### src/rtl/spi_tuning_rx.sv
// SPI mode-0 slave that receives {voice, code} tuning frames and issues them to the DDS in slot 0.
// Optional MISO readback of the last committed frame is enabled by defining SPI_MISO_ECHO_EN.
module spi_tuning_rx #(
  parameter int unsigned VOICE_W     = 8,
  parameter int unsigned CODE_W      = 32,
  parameter int unsigned SYNC_STAGES = 2
) (
  input  logic               i_clk,
  input  logic               i_reset,
  input  logic               i_sclk,
  input  logic               i_mosi,
  input  logic               i_cs_n,
  input  logic [1:0]         i_pipeline_state,
  output logic               o_SPI_flag,
  output logic [CODE_W-1:0]  o_SPI_tuning_code,
  output logic [VOICE_W-1:0] o_SPI_voice_index,
  output logic               o_frame_err,
  output logic               o_overrun,
  output logic               o_miso
);

  localparam int unsigned FRAME_BITS = VOICE_W + CODE_W;
  localparam int unsigned CNT_W      = $clog2(FRAME_BITS + 2);
  localparam logic [CNT_W-1:0] CntFull = CNT_W'(FRAME_BITS);
  localparam logic [CNT_W-1:0] CntSat  = CNT_W'(FRAME_BITS + 1);

  typedef enum logic [1:0] {StIdle, StShift, StCommit} state_e;

  logic [SYNC_STAGES-1:0] sclk_sync_q, sclk_sync_d;
  logic [SYNC_STAGES-1:0] mosi_sync_q, mosi_sync_d;
  logic [SYNC_STAGES-1:0] cs_sync_q, cs_sync_d;
  logic [SYNC_STAGES-1:0] flush_q, flush_d;
  logic                   sclk_dly_q;
  logic                   armed_q, armed_d;
  state_e                 state_q, state_d;
  logic [CNT_W-1:0]       cnt_q, cnt_d;
  logic [FRAME_BITS-1:0]  shift_q, shift_d;
  logic [VOICE_W-1:0]     hold_voice_q, hold_voice_d;
  logic [CODE_W-1:0]      hold_code_q, hold_code_d;
  logic [VOICE_W-1:0]     out_voice_q, out_voice_d;
  logic [CODE_W-1:0]      out_code_q, out_code_d;
  logic                   pending_q, pending_d;
  logic                   flag_last_q;
  logic                   frame_err_q, frame_err_d;
  logic                   overrun_q, overrun_d;

  logic sclk_s, mosi_s, cs_n_s, sclk_rise, commit, issue;

  assign sclk_s    = sclk_sync_q[SYNC_STAGES-1];
  assign mosi_s    = mosi_sync_q[SYNC_STAGES-1];
  assign cs_n_s    = cs_sync_q[SYNC_STAGES-1];
  assign sclk_rise = sclk_s & ~sclk_dly_q;
  assign commit    = (state_q == StCommit);
  // flag_last_q guard keeps the strobe single-cycle even if slot 0 is held.
  assign issue     = pending_q & (i_pipeline_state == 2'd0) & ~flag_last_q;

  always_comb begin
    sclk_sync_d = {sclk_sync_q[SYNC_STAGES-2:0], i_sclk};
    mosi_sync_d = {mosi_sync_q[SYNC_STAGES-2:0], i_mosi};
    cs_sync_d   = {cs_sync_q[SYNC_STAGES-2:0], i_cs_n};
    flush_d     = {flush_q[SYNC_STAGES-2:0], 1'b1};
  end

  // Arm only once the synchronisers reflect the pin and cs_n has been seen high,
  // so a chip select already low at reset release is ignored.
  always_comb begin
    state_d     = state_q;
    cnt_d       = cnt_q;
    shift_d     = shift_q;
    frame_err_d = 1'b0;
    armed_d     = armed_q | (flush_q[SYNC_STAGES-1] & cs_n_s);
    case (state_q)
      StIdle: begin
        if (armed_q && !cs_n_s) begin
          state_d = StShift;
          cnt_d   = '0;
        end
      end
      StShift: begin
        if (cs_n_s) begin
          if (cnt_q == CntFull) begin
            state_d = StCommit;
          end else begin
            frame_err_d = 1'b1;
            state_d     = StIdle;
          end
        end else if (sclk_rise) begin
          shift_d = {shift_q[FRAME_BITS-2:0], mosi_s};
          if (cnt_q != CntSat) begin
            cnt_d = cnt_q + 1'b1;
          end
        end
      end
      StCommit: state_d = StIdle;
      default:  state_d = StIdle;
    endcase
  end

  always_comb begin
    hold_voice_d = hold_voice_q;
    hold_code_d  = hold_code_q;
    out_voice_d  = out_voice_q;
    out_code_d   = out_code_q;
    pending_d    = pending_q;
    overrun_d    = overrun_q;
    if (issue) begin
      out_voice_d = hold_voice_q;
      out_code_d  = hold_code_q;
      pending_d   = 1'b0;
    end
    // A commit coinciding with an issue refills the holding regs; pending stays set.
    if (commit) begin
      hold_voice_d = shift_q[FRAME_BITS-1 -: VOICE_W];
      hold_code_d  = shift_q[CODE_W-1:0];
      pending_d    = 1'b1;
      if (pending_q && !issue) begin
        overrun_d = 1'b1;
      end
    end
  end

  always_ff @(posedge i_clk or posedge i_reset) begin
    if (i_reset) begin
      sclk_sync_q  <= '0;
      mosi_sync_q  <= '0;
      cs_sync_q    <= '1;
      flush_q      <= '0;
      sclk_dly_q   <= 1'b0;
      armed_q      <= 1'b0;
      state_q      <= StIdle;
      cnt_q        <= '0;
      shift_q      <= '0;
      hold_voice_q <= '0;
      hold_code_q  <= '0;
      out_voice_q  <= '0;
      out_code_q   <= '0;
      pending_q    <= 1'b0;
      flag_last_q  <= 1'b0;
      frame_err_q  <= 1'b0;
      overrun_q    <= 1'b0;
    end else begin
      sclk_sync_q  <= sclk_sync_d;
      mosi_sync_q  <= mosi_sync_d;
      cs_sync_q    <= cs_sync_d;
      flush_q      <= flush_d;
      sclk_dly_q   <= sclk_s;
      armed_q      <= armed_d;
      state_q      <= state_d;
      cnt_q        <= cnt_d;
      shift_q      <= shift_d;
      hold_voice_q <= hold_voice_d;
      hold_code_q  <= hold_code_d;
      out_voice_q  <= out_voice_d;
      out_code_q   <= out_code_d;
      pending_q    <= pending_d;
      flag_last_q  <= issue;
      frame_err_q  <= frame_err_d;
      overrun_q    <= overrun_d;
    end
  end

  assign o_SPI_flag        = issue;
  assign o_SPI_voice_index = issue ? hold_voice_q : out_voice_q;
  assign o_SPI_tuning_code = issue ? hold_code_q : out_code_q;
  assign o_frame_err       = frame_err_q;
  assign o_overrun         = overrun_q;

`ifdef SPI_MISO_ECHO_EN
  logic [FRAME_BITS-1:0] echo_q, echo_d;
  logic                  sclk_fall;

  assign sclk_fall = ~sclk_s & sclk_dly_q;

  // While idle the echo register tracks the holding regs so the MSB is ready at cs_n fall.
  always_comb begin
    echo_d = echo_q;
    if (state_q == StIdle) begin
      echo_d = {hold_voice_q, hold_code_q};
    end else if (state_q == StShift && !cs_n_s && sclk_fall) begin
      echo_d = {echo_q[FRAME_BITS-2:0], 1'b0};
    end
  end

  always_ff @(posedge i_clk or posedge i_reset) begin
    if (i_reset) begin
      echo_q <= '0;
    end else begin
      echo_q <= echo_d;
    end
  end

  assign o_miso = echo_q[FRAME_BITS-1];
`else
  assign o_miso = 1'b0;
`endif

endmodule

### config.mk
export PLATFORM = ihp-sg13g2
export DESIGN_NAME = spi_tuning_rx
export DESIGN_NICKNAME = d
export VERILOG_FILES = /design/src/rtl/spi_tuning_rx.sv
export SDC_FILE = /design/constraint.sdc
export NUM_CORES = 1
export LEC_CHECK = 0
export CAP_MARGIN = 40
export CORE_ASPECT_RATIO = 0.6
export CORE_MARGIN = 20
export CORE_UTILIZATION = 63
export DETAILED_ROUTE_END_ITERATION = 8
export DONT_BUFFER_PORTS = 1
export GPL_TIMING_DRIVEN = 1
export PLACE_DENSITY = 0.84
export SKIP_CTS_REPAIR_TIMING = 1
export SLEW_MARGIN = 15
export SYNTH_ARGS = -nofsm -noshare
export SYNTH_HDL_FRONTEND = slang
export SYNTH_SLANG_ARGS = --single-unit
### constraint.sdc
create_clock -name i_clk -period 7.5 [get_ports i_clk]
set_input_delay 1.125 -clock i_clk [delete_from_list [all_inputs] [get_ports i_clk]]
set_output_delay 1.125 -clock i_clk [all_outputs]
set_load 0.02 [all_outputs]
# After elaboration in Yosys (flattened, before gate mapping)

Cells that the tools add are included.

Register bits after elaboration: 142
Input port bits: 7
Output and inout port bits: 44

Add/subtract/negate cells: 1
Equality and inequality tests: 9
Mux-type cells: 16
Bitwise operators: 8
Reductions and logical operators: 12

Operator list:

| kind                                                                   | count |
|---|---|
| 32-bit 2-to-1 mux                                                      | 1 |
| 6-bit 2-to-1 mux                                                       | 4 |
| 6-bit case mux with 2 select lines                                     | 1 |
| 2-bit != test (second input constant)                                  | 5 |
| 8-bit 2-to-1 mux                                                       | 1 |
| 6-bit by 1-bit adder with 6-bit output (second input constant)         | 1 |
| 6-bit equality test (second input constant)                            | 1 |
| 2-bit 2-to-1 mux                                                       | 3 |
| 6-bit != test (second input constant)                                  | 1 |
| 1-bit 2-to-1 mux                                                       | 5 |
| 5-bit AND reduction                                                    | 1 |
| 1-bit bitwise AND                                                      | 4 |
| 2-bit zero test                                                        | 2 |
| 2-bit case mux with 2 select lines                                     | 1 |
| 2-bit AND reduction                                                    | 2 |
| 2-bit nonzero test                                                     | 2 |
| 1-bit inverter                                                         | 3 |
| 3-bit AND reduction                                                    | 1 |
| 2-bit by 1-bit equality test with 1-bit output (second input constant) | 1 |
| 2-bit equality test (second input constant)                            | 1 |
| 1-bit logical AND                                                      | 2 |
| 1-bit zero test                                                        | 2 |
| 1-bit OR                                                               | 1 |

# Longest topological paths before layout

Gate-level depths: netlist of run 1.

Depth in word-level cells: 6
Depth in mapped cells: 7
Depth with buffers taken out: 5

# Worst setup path after synthesis of run 1

No wires, ideal clock.

Kind: input-to-output
Start: input port i_pipeline_state[0]
End: output port o_SPI_tuning_code[16]
Arrival: 1.890 ns
Required time: 6.375 ns
Setup slack: 4.485 ns
Stages: 3
Buffers on the path: 1
Cell sequence: nor4_2 buf_8 mux2_1

Longest elaborated chain between the ends: 4

RTL lines:

| what                            | line | RTL |
|---|---|---|
| start, declared                 | 13   | `input logic [1:0] i_pipeline_state,` |
| 2-bit zero test                 | 55   | `assign issue = pending_q & (i_pipeline_state == 2'd0) & ~flag_last_q;` |
| 1-bit bitwise AND (2 in series) | 55   |  |
| via o_SPI_flag                  | 14   | `output logic o_SPI_flag,` |
| 32-bit 2-to-1 mux               | -    |  |
| end, declared                   | 15   | `output logic [CODE_W-1:0] o_SPI_tuning_code,` |

The timed path passes the listed nets, and every way through them passes these cells.

# Final worst setup path of run 1

Start: input port i_pipeline_state[0]
End: output port o_SPI_tuning_code[15]

Longest elaborated chain between the ends: 4

RTL lines:

| what                            | line |
|---|---|
| 2-bit zero test                 | 55 |
| 1-bit bitwise AND (2 in series) | 55 |
| 32-bit 2-to-1 mux               | - |

No other way between the ends.

==> impl_metrics.toml, run 1 <==
[sta]
setup_viol = 0
drv_fanout = 1
tns_ns = 0
maxSlewHeadroom = 0.8741
rsz0062_at_grt = "false"
period_needed_ns = 3.536
fin_skew_ns = 0.007451
min_period_over_period = 0.4715
worst_pin_slew_ns = 0.3156
max_freq_mhz = 282.8
slew_violations = 0
finalHoldViolations = 0

[critical_path]
end_kind = "output port"
r2r_end = "out_code_q[15]"
cp-start-kind = "input pin"
required_ns = 6.38
critical_path.cell_chain = "nor4_2, buf_1, buf_1, buf_1, mux2_1"
cp_slowest_cell = "nor4_2"
critPathKind = "in2out"
reg2regPathDepth = 6
crit_top_cell = "buf_1"
crit_arrival_ns = 2.41
critPathMaxFanout = 8
r2r-start = "pending_q"
crit_end = "o_SPI_tuning_code[15]"
cpPeakStageDelay_ns = 0.29
worstSetupStartpoint = "i_pipeline_state[0]"
r2r_slack_ns = 5.86

[drt]
drt-pass1-iter-count = 4
via_count = 2752
top_layer = "Metal5"
wl_metal2_microns = 7112
antenna_left = 0
wl_per_cell_microns = 31.07
vias_per_cell = 6.506
routed_wl_microns = 13140
drt_iter0_drc = 84
wl_metal3_microns = 5935
wl_metal4_microns = 86
drc = 0

[global_routing]
first_global_vias = 3034
gr-total-overflow = 0
antenna_found_initial = 0
grt_pass1_wl_microns = 20890
grt_max_degree = 17
grt.total_usage = 0.06508

[flow_run]
maxCapViolations = 0

[run_status]
status = "finished with violations"
violations = "fanout limit"

[hold_path]
hold_class = "reg2reg"
hold_start = "flush_q[0]"

[placement]
place_congestion = 0.4975
placed_area_sq_mm = 0.009936
portBuffers = 0
post-dp-hpwl_microns = 8775

[floorplanning]
taps = 0
die_h_microns = 137.1
core_area_sq_mm = 0.01463
fp-row-count = 24
start_util = 0.6761
die_x_microns = 201.8
io_pins = 51
dieArea_sq_mm = 0.02765

[logic_synthesis]
ys_top_cells_by_area = "dfrbpq_1, mux2_1, buf_8, o21ai_1, inv_1"
syn-cell-area_sq_mm = 0.009892
ys_ff_latch = 142
synthTopCellsByCount = "dfrbpq_1, mux2_1, o21ai_1"
synth_top_area_frac = 0.7032
synth.most_common_cell = "dfrbpq_1"
netlist_instances = 335
yosys_warnings = 1
postSynthNetCount = 342
postSynthAreaPerCell_sq_um = 29.53
synth_flop_cell = "dfrbpq_1"
yosysTopAreaCell = "dfrbpq_1"
synth-seq-area-share = 0.7032
synth.distinct_cells = 24

[clock_network]
htreeDepth = 5
cts_tree = "done"
cts_root_buffer = "buf_8"
cts_max_path_buffers = 3
cts_buffers = 49
worst_skew_pair.late_latency_ns = 0.37
cts_sinks = 142
path_clk_slew_ns = 0.02

[finish]
drive_gt1_frac = 0.1229
final_nets = 418
areaGrowthSynthToFinish_pct = 16.42
diodes = 0
fin_area_sq_mm = 0.01152

[power_and_ir_drop]
irDropWorstVdd_mv = 0.7950
power_density_mw_per_mm2 = 172.3
power_leakage_uw = 0.3010
-- metal layers --
metal / vias up / global-route usage
Metal3: 25 / 0.1077
Metal4: 2 / 0
Metal2: 1272 / 0.1583
Metal1: 1453 / -
Metal5: - / 0
-- flip-flops by register name, summed over array words and instances, names as in the netlist, 2 cells and up --
| signal | cells |
|---|---|
| shift_q | 40 |
| hold_code_q | 32 |
| out_code_q | 32 |
| hold_voice_q | 8 |
| out_voice_q | 8 |
| cnt_q | 6 |
| cs_sync_q | 2 |
| flush_q | 2 |
| mosi_sync_q | 2 |
| sclk_sync_q | 2 |
| state_q | 2 |
-- where the power goes --
part	switching (uW)	internal, uW
Clock	266	637
Combinational	20.1	15.6
Sequential	5.79	1040
-- cell type report --
type	instances	area, sq um
Fill cell	467	3115
Inverter	9	48.99
Timing Repair Buffer	41	297.6
Sequential cell	142	6956
Clock inverter	14	76.20
Clock buffer	49	1504
Multi-Input combinational cell	166	2618
Tie cell	2	14.52
-- logic make-up after synthesis --
group / count (synthesis) / share of synthesized area
DFF: 142 / 0.7032
muxes: 120 / 0.2201
and+or+nand+nor: 30 / 0.02935
buffers and inverters: 25 / 0.03063
AOI/OAI and AO/OA: 16 / 0.01522
other: 2 / 0.001467
-- stage by stage --
step	total power, uW	util	hold slack, ns	worst slack, ns	instances
after detailed placement	1089	0.6791	0.1865	3.976	360
after floorplan	1090	-	0.1836	3.745	335
after global routing	2030	0.7871	0.1964	3.848	423
final	1984	0.7871	0.1923	3.964	423
after global placement	1088	0.6791	0.1840	4.016	360
after CTS	1993	0.7871	0.1934	3.930	423
-- critical path, delay by kind of cell --
family	cells	cell delay, ns
and+or+nand+nor	1	0.29
muxes	1	0.28
buffers and inverters	3	0.72
-- cells in the final DEF, fill, tap and decap left out, types with 2 or more instances in the layout --
| cell type | n |
|---|---|
| nand2b_1 | 3 |
| nand4_1 | 2 |
| a21oi_1 | 3 |
| inv_1 | 23 |
| nand3_1 | 4 |
| nand2_1 | 5 |
| buf_1 | 41 |
| dfrbpq_1 | 142 |
| nor2_1 | 5 |
| or3_1 | 2 |
| mux2_1 | 120 |
| nor2b_1 | 4 |
| o21ai_1 | 12 |
| buf_16 | 16 |
| buf_8 | 33 |
-- worst min path at each step --
stage	to	slack, ns	cells after the start
2_1_floorplan	cs_sync_q[1]	0.18	0
3_3_place_gp	mosi_sync_q[1]	0.18	0
3_5_place_dp	flush_q[1]	0.19	0
4_1_cts	flush_q[1]	0.19	0
5_1_grt	cs_sync_q[1]	0.20	0
6_report	flush_q[1]	0.19	0
No activity file was read; power rests on OpenSTA's default activity.
==> run 2: changes to the inputs <==
--- a/config.mk
+++ b/config.mk
@@ -5,14 +5,15 @@
 export SDC_FILE = /design/constraint.sdc
 export NUM_CORES = 1
 export LEC_CHECK = 0
+export ABC_AREA = 1
 export CAP_MARGIN = 40
 export CORE_ASPECT_RATIO = 0.6
 export CORE_MARGIN = 20
-export CORE_UTILIZATION = 63
+export CORE_UTILIZATION = 54
 export DETAILED_ROUTE_END_ITERATION = 8
 export DONT_BUFFER_PORTS = 1
 export GPL_TIMING_DRIVEN = 1
-export PLACE_DENSITY = 0.84
+export PLACE_DENSITY = 0.77
 export SKIP_CTS_REPAIR_TIMING = 1
 export SLEW_MARGIN = 15
 export SYNTH_ARGS = -nofsm -noshare
==> constraint.sdc (replaced) <==
create_clock -name i_clk -period 2.85 [get_ports i_clk]
set_input_delay 0.4275 -clock i_clk [delete_from_list [all_inputs] [get_ports i_clk]]
set_output_delay 0.4275 -clock i_clk [all_outputs]
set_load 0.02 [all_outputs]
==> run 2 against run 1 <==
Against the previous run:
- the run still ends with fanout limit unresolved
- non-clock buffer count increased by 13
- clock power grew to 2.6 times the previous value
- power increased to 2.7 times the previous value
- sequential share of layout area is 1.2 points lower
- core utilization down 13 points
- die area is 13% higher
- largest cell class unchanged
- largest power group unchanged
==> impl_metrics.toml, run 2 <==
[run_status]
status = "finished with violations"
violations = "fanout limit"

[sta]
rsz0062_at_grt = "false"
tns_ns = 0
maxSlewHeadroom = 0.8632
max_freq_mhz = 501.2
fin_skew_ns = 0.006934
setup_ws_ns = 0.8549
finalHoldViolations = 0
drv_fanout = 1
min_period_over_period = 0.7000
worst_pin_slew_ns = 0.3430
slew_violations = 0
setup_viol = 0
period_needed_ns = 1.995

[critical_path]
cpPeakStageDelay_ns = 0.30
critical_path.cell_chain = "inv_1, nor2_1, nand2_1, buf_1, buf_2, buf_1, o21ai_1"
cp-start-kind = "register"
cp_slowest_cell = "o21ai_1"
crit_arrival_ns = 1.57
end_kind = "output port"
crit_top_cell = "buf_1"
required_ns = 2.42
critPathKind = "reg2out"
critPathMaxFanout = 8

[finish]
final_nets = 565
final_common_cell = "dfrbpq_1"
areaGrowthSynthToFinish_pct = 17.37
drive_gt1_frac = 0.1053
largestRegisters = "shift_q: 40 flops, hold_code_q: 32 flops, out_code_q: 32 flops"
diodes = 0
fillers = 804
seq_area_sq_mm = 0.006956
final_cell_mix = "dfrbpq_1, inv_1, nand2_1"
multi_input_area_sq_mm = 0.002482
regMostFlops = "shift_q"
largest_reg_flops = 40

[global_routing]
antenna_found_initial = 0
grt_max_degree = 17
first_global_vias = 3734
grt.total_usage = 0.06541
grt_pass1_wl_microns = 24040
gr-total-overflow = 0

[drt]
via_count = 3493
top_layer = "Metal4"
drt_iter0_drc = 159
antenna_left = 0
wl_metal3_microns = 6596
vias_per_cell = 6.128
wl_metal4_microns = 195
drt-pass1-iter-count = 4
drc = 0
wl_metal2_microns = 8021
wl_per_cell_microns = 25.99
routed_wl_microns = 14810

[clock_network]
cts_root_buffer = "buf_8"
worst_skew_pair.late_latency_ns = 0.36
cts_tree = "done"
path_clk_slew_ns = 0.03
cts_buffers = 49
cts_max_path_buffers = 3
cts_sinks = 142
htreeDepth = 5

[floorplanning]
taps = 0
die_h_microns = 145.5
io_pins = 51
core_area_sq_mm = 0.01788
die_x_microns = 215.8
fp-row-count = 27
dieArea_sq_mm = 0.03138
start_util = 0.5597

[power_and_ir_drop]
clockPowerShare = 0.446
power_frac_seq = 0.532
power_density_mw_per_mm2 = 453.5
irDropWorstVdd_mv = 12.27
power_leakage_uw = 0.4714
sw_frac_of_total = 0.1527
p_int_uw = 4514
p_sw_uw = 813.6
p_comb_frac = 0.022

[placement]
pre_cts_slack_ns = 1.007
post-dp-hpwl_microns = 10330
place_congestion = 0.4807
portBuffers = 0

[logic_synthesis]
synth.distinct_cells = 22
synth_flop_cell = "dfrbpq_1"
synth_compound_area_frac = 0.08140
yosys.area_share.simple = 0.09590
ys_ff_latch = 142
ys_top_cells_by_area = "dfrbpq_1, mux2_1, o21ai_1, nand2_1, a21oi_1"
yosysTopAreaCell = "dfrbpq_1"
syn-cell-area_sq_mm = 0.01001
postSynthAreaPerCell_sq_um = 20.98
synthTopCellsByCount = "dfrbpq_1, inv_1, nand2_1"
yosys_warnings = 1
synth-seq-area-share = 0.6951
synth_xor_area_frac = 0
postSynthNetCount = 484
synth_top_area_frac = 0.6951
netlist_instances = 477
synth_comb_area_leader = "simple AND/OR/NAND/NOR gates"
muxShareOfSynthArea = 0.07070
synth.most_common_cell = "dfrbpq_1"

[hold_path]
hold_class = "in2reg"

[flow_run]
maxCapViolations = 0
## run 2: final timing paths
| path | start | endpoint | slack (ns) | depth (start not counted) |
|---|---|---|---|---|
| min in group asynchronous | i_reset | state_q[1] | 0.26 | 1 |
| max reg2reg | state_q[0] | shift_q[24] | 1.36 | 10 |
| min | i_sclk | sclk_sync_q[0] | 0.09 | 0 |
| max in group asynchronous | i_reset | hold_code_q[19] | 1.75 | 5 |
| max | pending_q | o_SPI_voice_index[5] | 0.85 | 7 |
| min reg2reg | flush_q[0] | flush_q[1] | 0.19 | 0 |
## run 2: critical path: cells and delay by family (launching register included)
kind | cells | cell delay (ns)
AND/OR/NAND/NOR | 2 | 0.18
flip-flops | 1 | 0.20
buffers and inverters | 4 | 0.54
AO/OA/AOI/OAI | 1 | 0.30
## run 2: per-stage QoR
stage                     area [sq um]  utilization  hold slack (ns)  cells  power (uW)
final                            11750       0.6569          0.09286    570        5328
after CTS                        11750       0.6569          0.07549    570        5361
after detailed placement         10170       0.5685           0.1858    507        2975
after global placement           10170       0.5685           0.1840    507        2963
after floorplan                  10010            -           0.1836    477        2939
after global routing             11750       0.6569          0.06434    570        5477
## run 2: area by class of cell
| type | count | area share |
|---|---|---|
| Sequential cell | 142 | 0.5922 |
| Multi-Input combinational cell | 252 | 0.2113 |
| Clock buffer | 49 | 0.1281 |
| Timing Repair Buffer | 54 | 0.03398 |
| Inverter | 57 | 0.02672 |
| Clock inverter | 14 | 0.006488 |
| Tie cell | 2 | 0.001236 |
## run 2: cell families after synthesis
kind of cell / Yosys count
other: 2
flip-flops: 142
AND/OR/NAND/NOR: 124
buffers and inverters: 81
multiplexers: 39
AO/OA/AOI/OAI: 89
## run 2: power groups by stage
stage / clock, uW / sequential, uW / combinational (uW)
2_1_floorplan: 0 / 2850 / 89.0
5_1_grt: 2500 / 2840 / 136
6_report: 2370 / 2840 / 118
3_5_place_dp: 0 / 2860 / 118
3_3_place_gp: 0 / 2850 / 110
4_1_cts: 2410 / 2840 / 119
## run 2: per-layer routing
metal	up-vias	track usage
Metal3	46	0.1053
Metal2	1614	0.1618
Metal5	-	0
Metal4	0	0
Metal1	1833	-
==> run 3: changes to the inputs <==
==> constraint.sdc (replaced) <==
create_clock -name i_clk -period 1.68 [get_ports i_clk]
set_input_delay 0.252 -clock i_clk [delete_from_list [all_inputs] [get_ports i_clk]]
set_output_delay 0.252 -clock i_clk [all_outputs]
set_load 0.02 [all_outputs]
==> run 3 against run 2 <==
Against the previous run:
- the flow still finishes with violations (fanout limit)
- critical path depth fell by 1
- register-to-register slack got worse by 0.96 ns
- global-route usage rose by 0.15 points
- cell count rose by 2.5%
- clock power up 70%
- first-iteration DRC count increased by 32%
==> impl_metrics.toml, run 3 (synthesis results as in run 2) <==
[sta]
min_period_over_period = 0.9396
fin_skew_ns = 0.007613
slew_violations = 0
setup_viol = 0
max_freq_mhz = 633.5
maxSlewHeadroom = 0.8745
period_needed_ns = 1.579
setup_ws_ns = 0.1014
finalHoldViolations = 0
worst_pin_slew_ns = 0.3147
hold_ws_ns = 0.06101
drv_fanout = 1

[power_and_ir_drop]
power_leakage_uw = 0.4671
power_density_mw_per_mm2 = 760.7
irDropWorstVdd_mv = 5.924

[clock_network]
cts_sinks = 142
cts_max_path_buffers = 3
htreeDepth = 5
cts_tree = "done"
worst_skew_pair.late_latency_ns = 0.36
cts_root_buffer = "buf_8"
cts_buffers = 49
path_clk_slew_ns = 0.02

[finish]
regMostFlops = "shift_q"
drive_gt1_frac = 0.1233
fin_area_sq_mm = 0.01191
diodes = 0
final_common_cell = "dfrbpq_1"
largest_reg_flops = 40
final_cell_mix = "dfrbpq_1, inv_1, buf_1"
areaGrowthSynthToFinish_pct = 18.98
largestRegisters = "shift_q: 40 flops, hold_code_q: 32 flops, out_code_q: 32 flops"
fillers = 777
stdcell_count = 584
final_nets = 579

[floorplanning]
die_x_microns = 215.8
die_h_microns = 145.5
io_pins = 51
taps = 0
core_area_sq_mm = 0.01788
start_util = 0.5597
dieArea_sq_mm = 0.03138
fp-row-count = 27

[drt]
drt_iter0_drc = 210
drt-pass1-iter-count = 4
antenna_left = 0
wl_per_cell_microns = 26.04
vias_per_cell = 6.166
routed_wl_microns = 15210
via_count = 3601
drc = 0

[flow_run]
maxCapViolations = 0

[critical_path]
critical_path.cell_chain = "inv_1, nor2_1, nand2_2, buf_4, buf_2, mux2_2"
cp-start-kind = "register"
crit_arrival_ns = 1.33
critPathMaxFanout = 8
critPathKind = "reg2out"
critPathTopFamily = "buffers and inverters"
end_kind = "output port"
cpPeakStageDelay_ns = 0.20
cp_slowest_cell = "dfrbpq_1"
path_buf_inv = 3
required_ns = 1.43

[global_routing]
grt_pass1_wl_microns = 24380
grt_max_degree = 17
grt.total_usage = 0.06690
gr-total-overflow = 0
antenna_found_initial = 0
first_global_vias = 3797

[placement]
post-dp-hpwl_microns = 10450
pre_cts_slack_ns = 0.3675
placed_area_sq_mm = 0.01024
place_congestion = 0.4757
portBuffers = 0
dp_cells = 516

[hold_path]
hold_class = "in2async"

[run_status]
violations = "fanout limit"
status = "finished with violations"
## run 3: changes by cell type in the layout (fill, tap and decap cells not counted), sizes merged
cell	previous run	this run
buf	103	114
dlygate4sd3	0	3
## run 3: cell type report
type / count / area (sq um) / share of cell area
Sequential cell: 142 / 6956 / 0.5842
Clock buffer: 49 / 1504 / 0.1263
Timing Repair Buffer: 68 / 538.9 / 0.04525
Clock inverter: 14 / 76.20 / 0.006400
Inverter: 57 / 317.5 / 0.02666
Multi-Input combinational cell: 252 / 2500 / 0.2100
Tie cell: 2 / 14.52 / 0.001219
## run 3: worst paths after layout
check / slack [ns] / endpoint / from / depth (start not counted)
min reg2reg: 0.19 / flush_q[1] / flush_q[0] / 0
max in group asynchronous: 1.13 / hold_voice_q[7] / i_reset / 3
max reg2reg: 0.40 / shift_q[22] / state_q[0] / 8
min in group i_clk: 0.19 / flush_q[1] / flush_q[0] / 0
max: 0.10 / o_SPI_tuning_code[14] / pending_q / 6
min: 0.06 / out_code_q[15] / i_reset / 1
## run 3: metrics by stage
step           TNS [ns]  power, uW    util
2_1_floorplan         0       4979       -
3_3_place_gp          0       5030  0.5729
3_5_place_dp          0       5048  0.5729
4_1_cts         -0.1983       9099  0.6613
5_1_grt         -0.7889       9314  0.6660
6_report              0       9058  0.6660
## run 3: power by group
part / internal, uW / total (uW) / switching (uW)
sequential: 4750 / 4810 / 64.2
clock: 2840 / 4040 / 1190
combinational: 70.9 / 209 / 138
total: 7660 / 9060 / 1400
## run 3: layer usage
layer   share of wire  track usage  wire length, microns
Metal2           0.53       0.1604                  8118
Metal5              0            0                     0
Metal3           0.44       0.1109                  6738
Metal4          0.023    0.0009755                   350
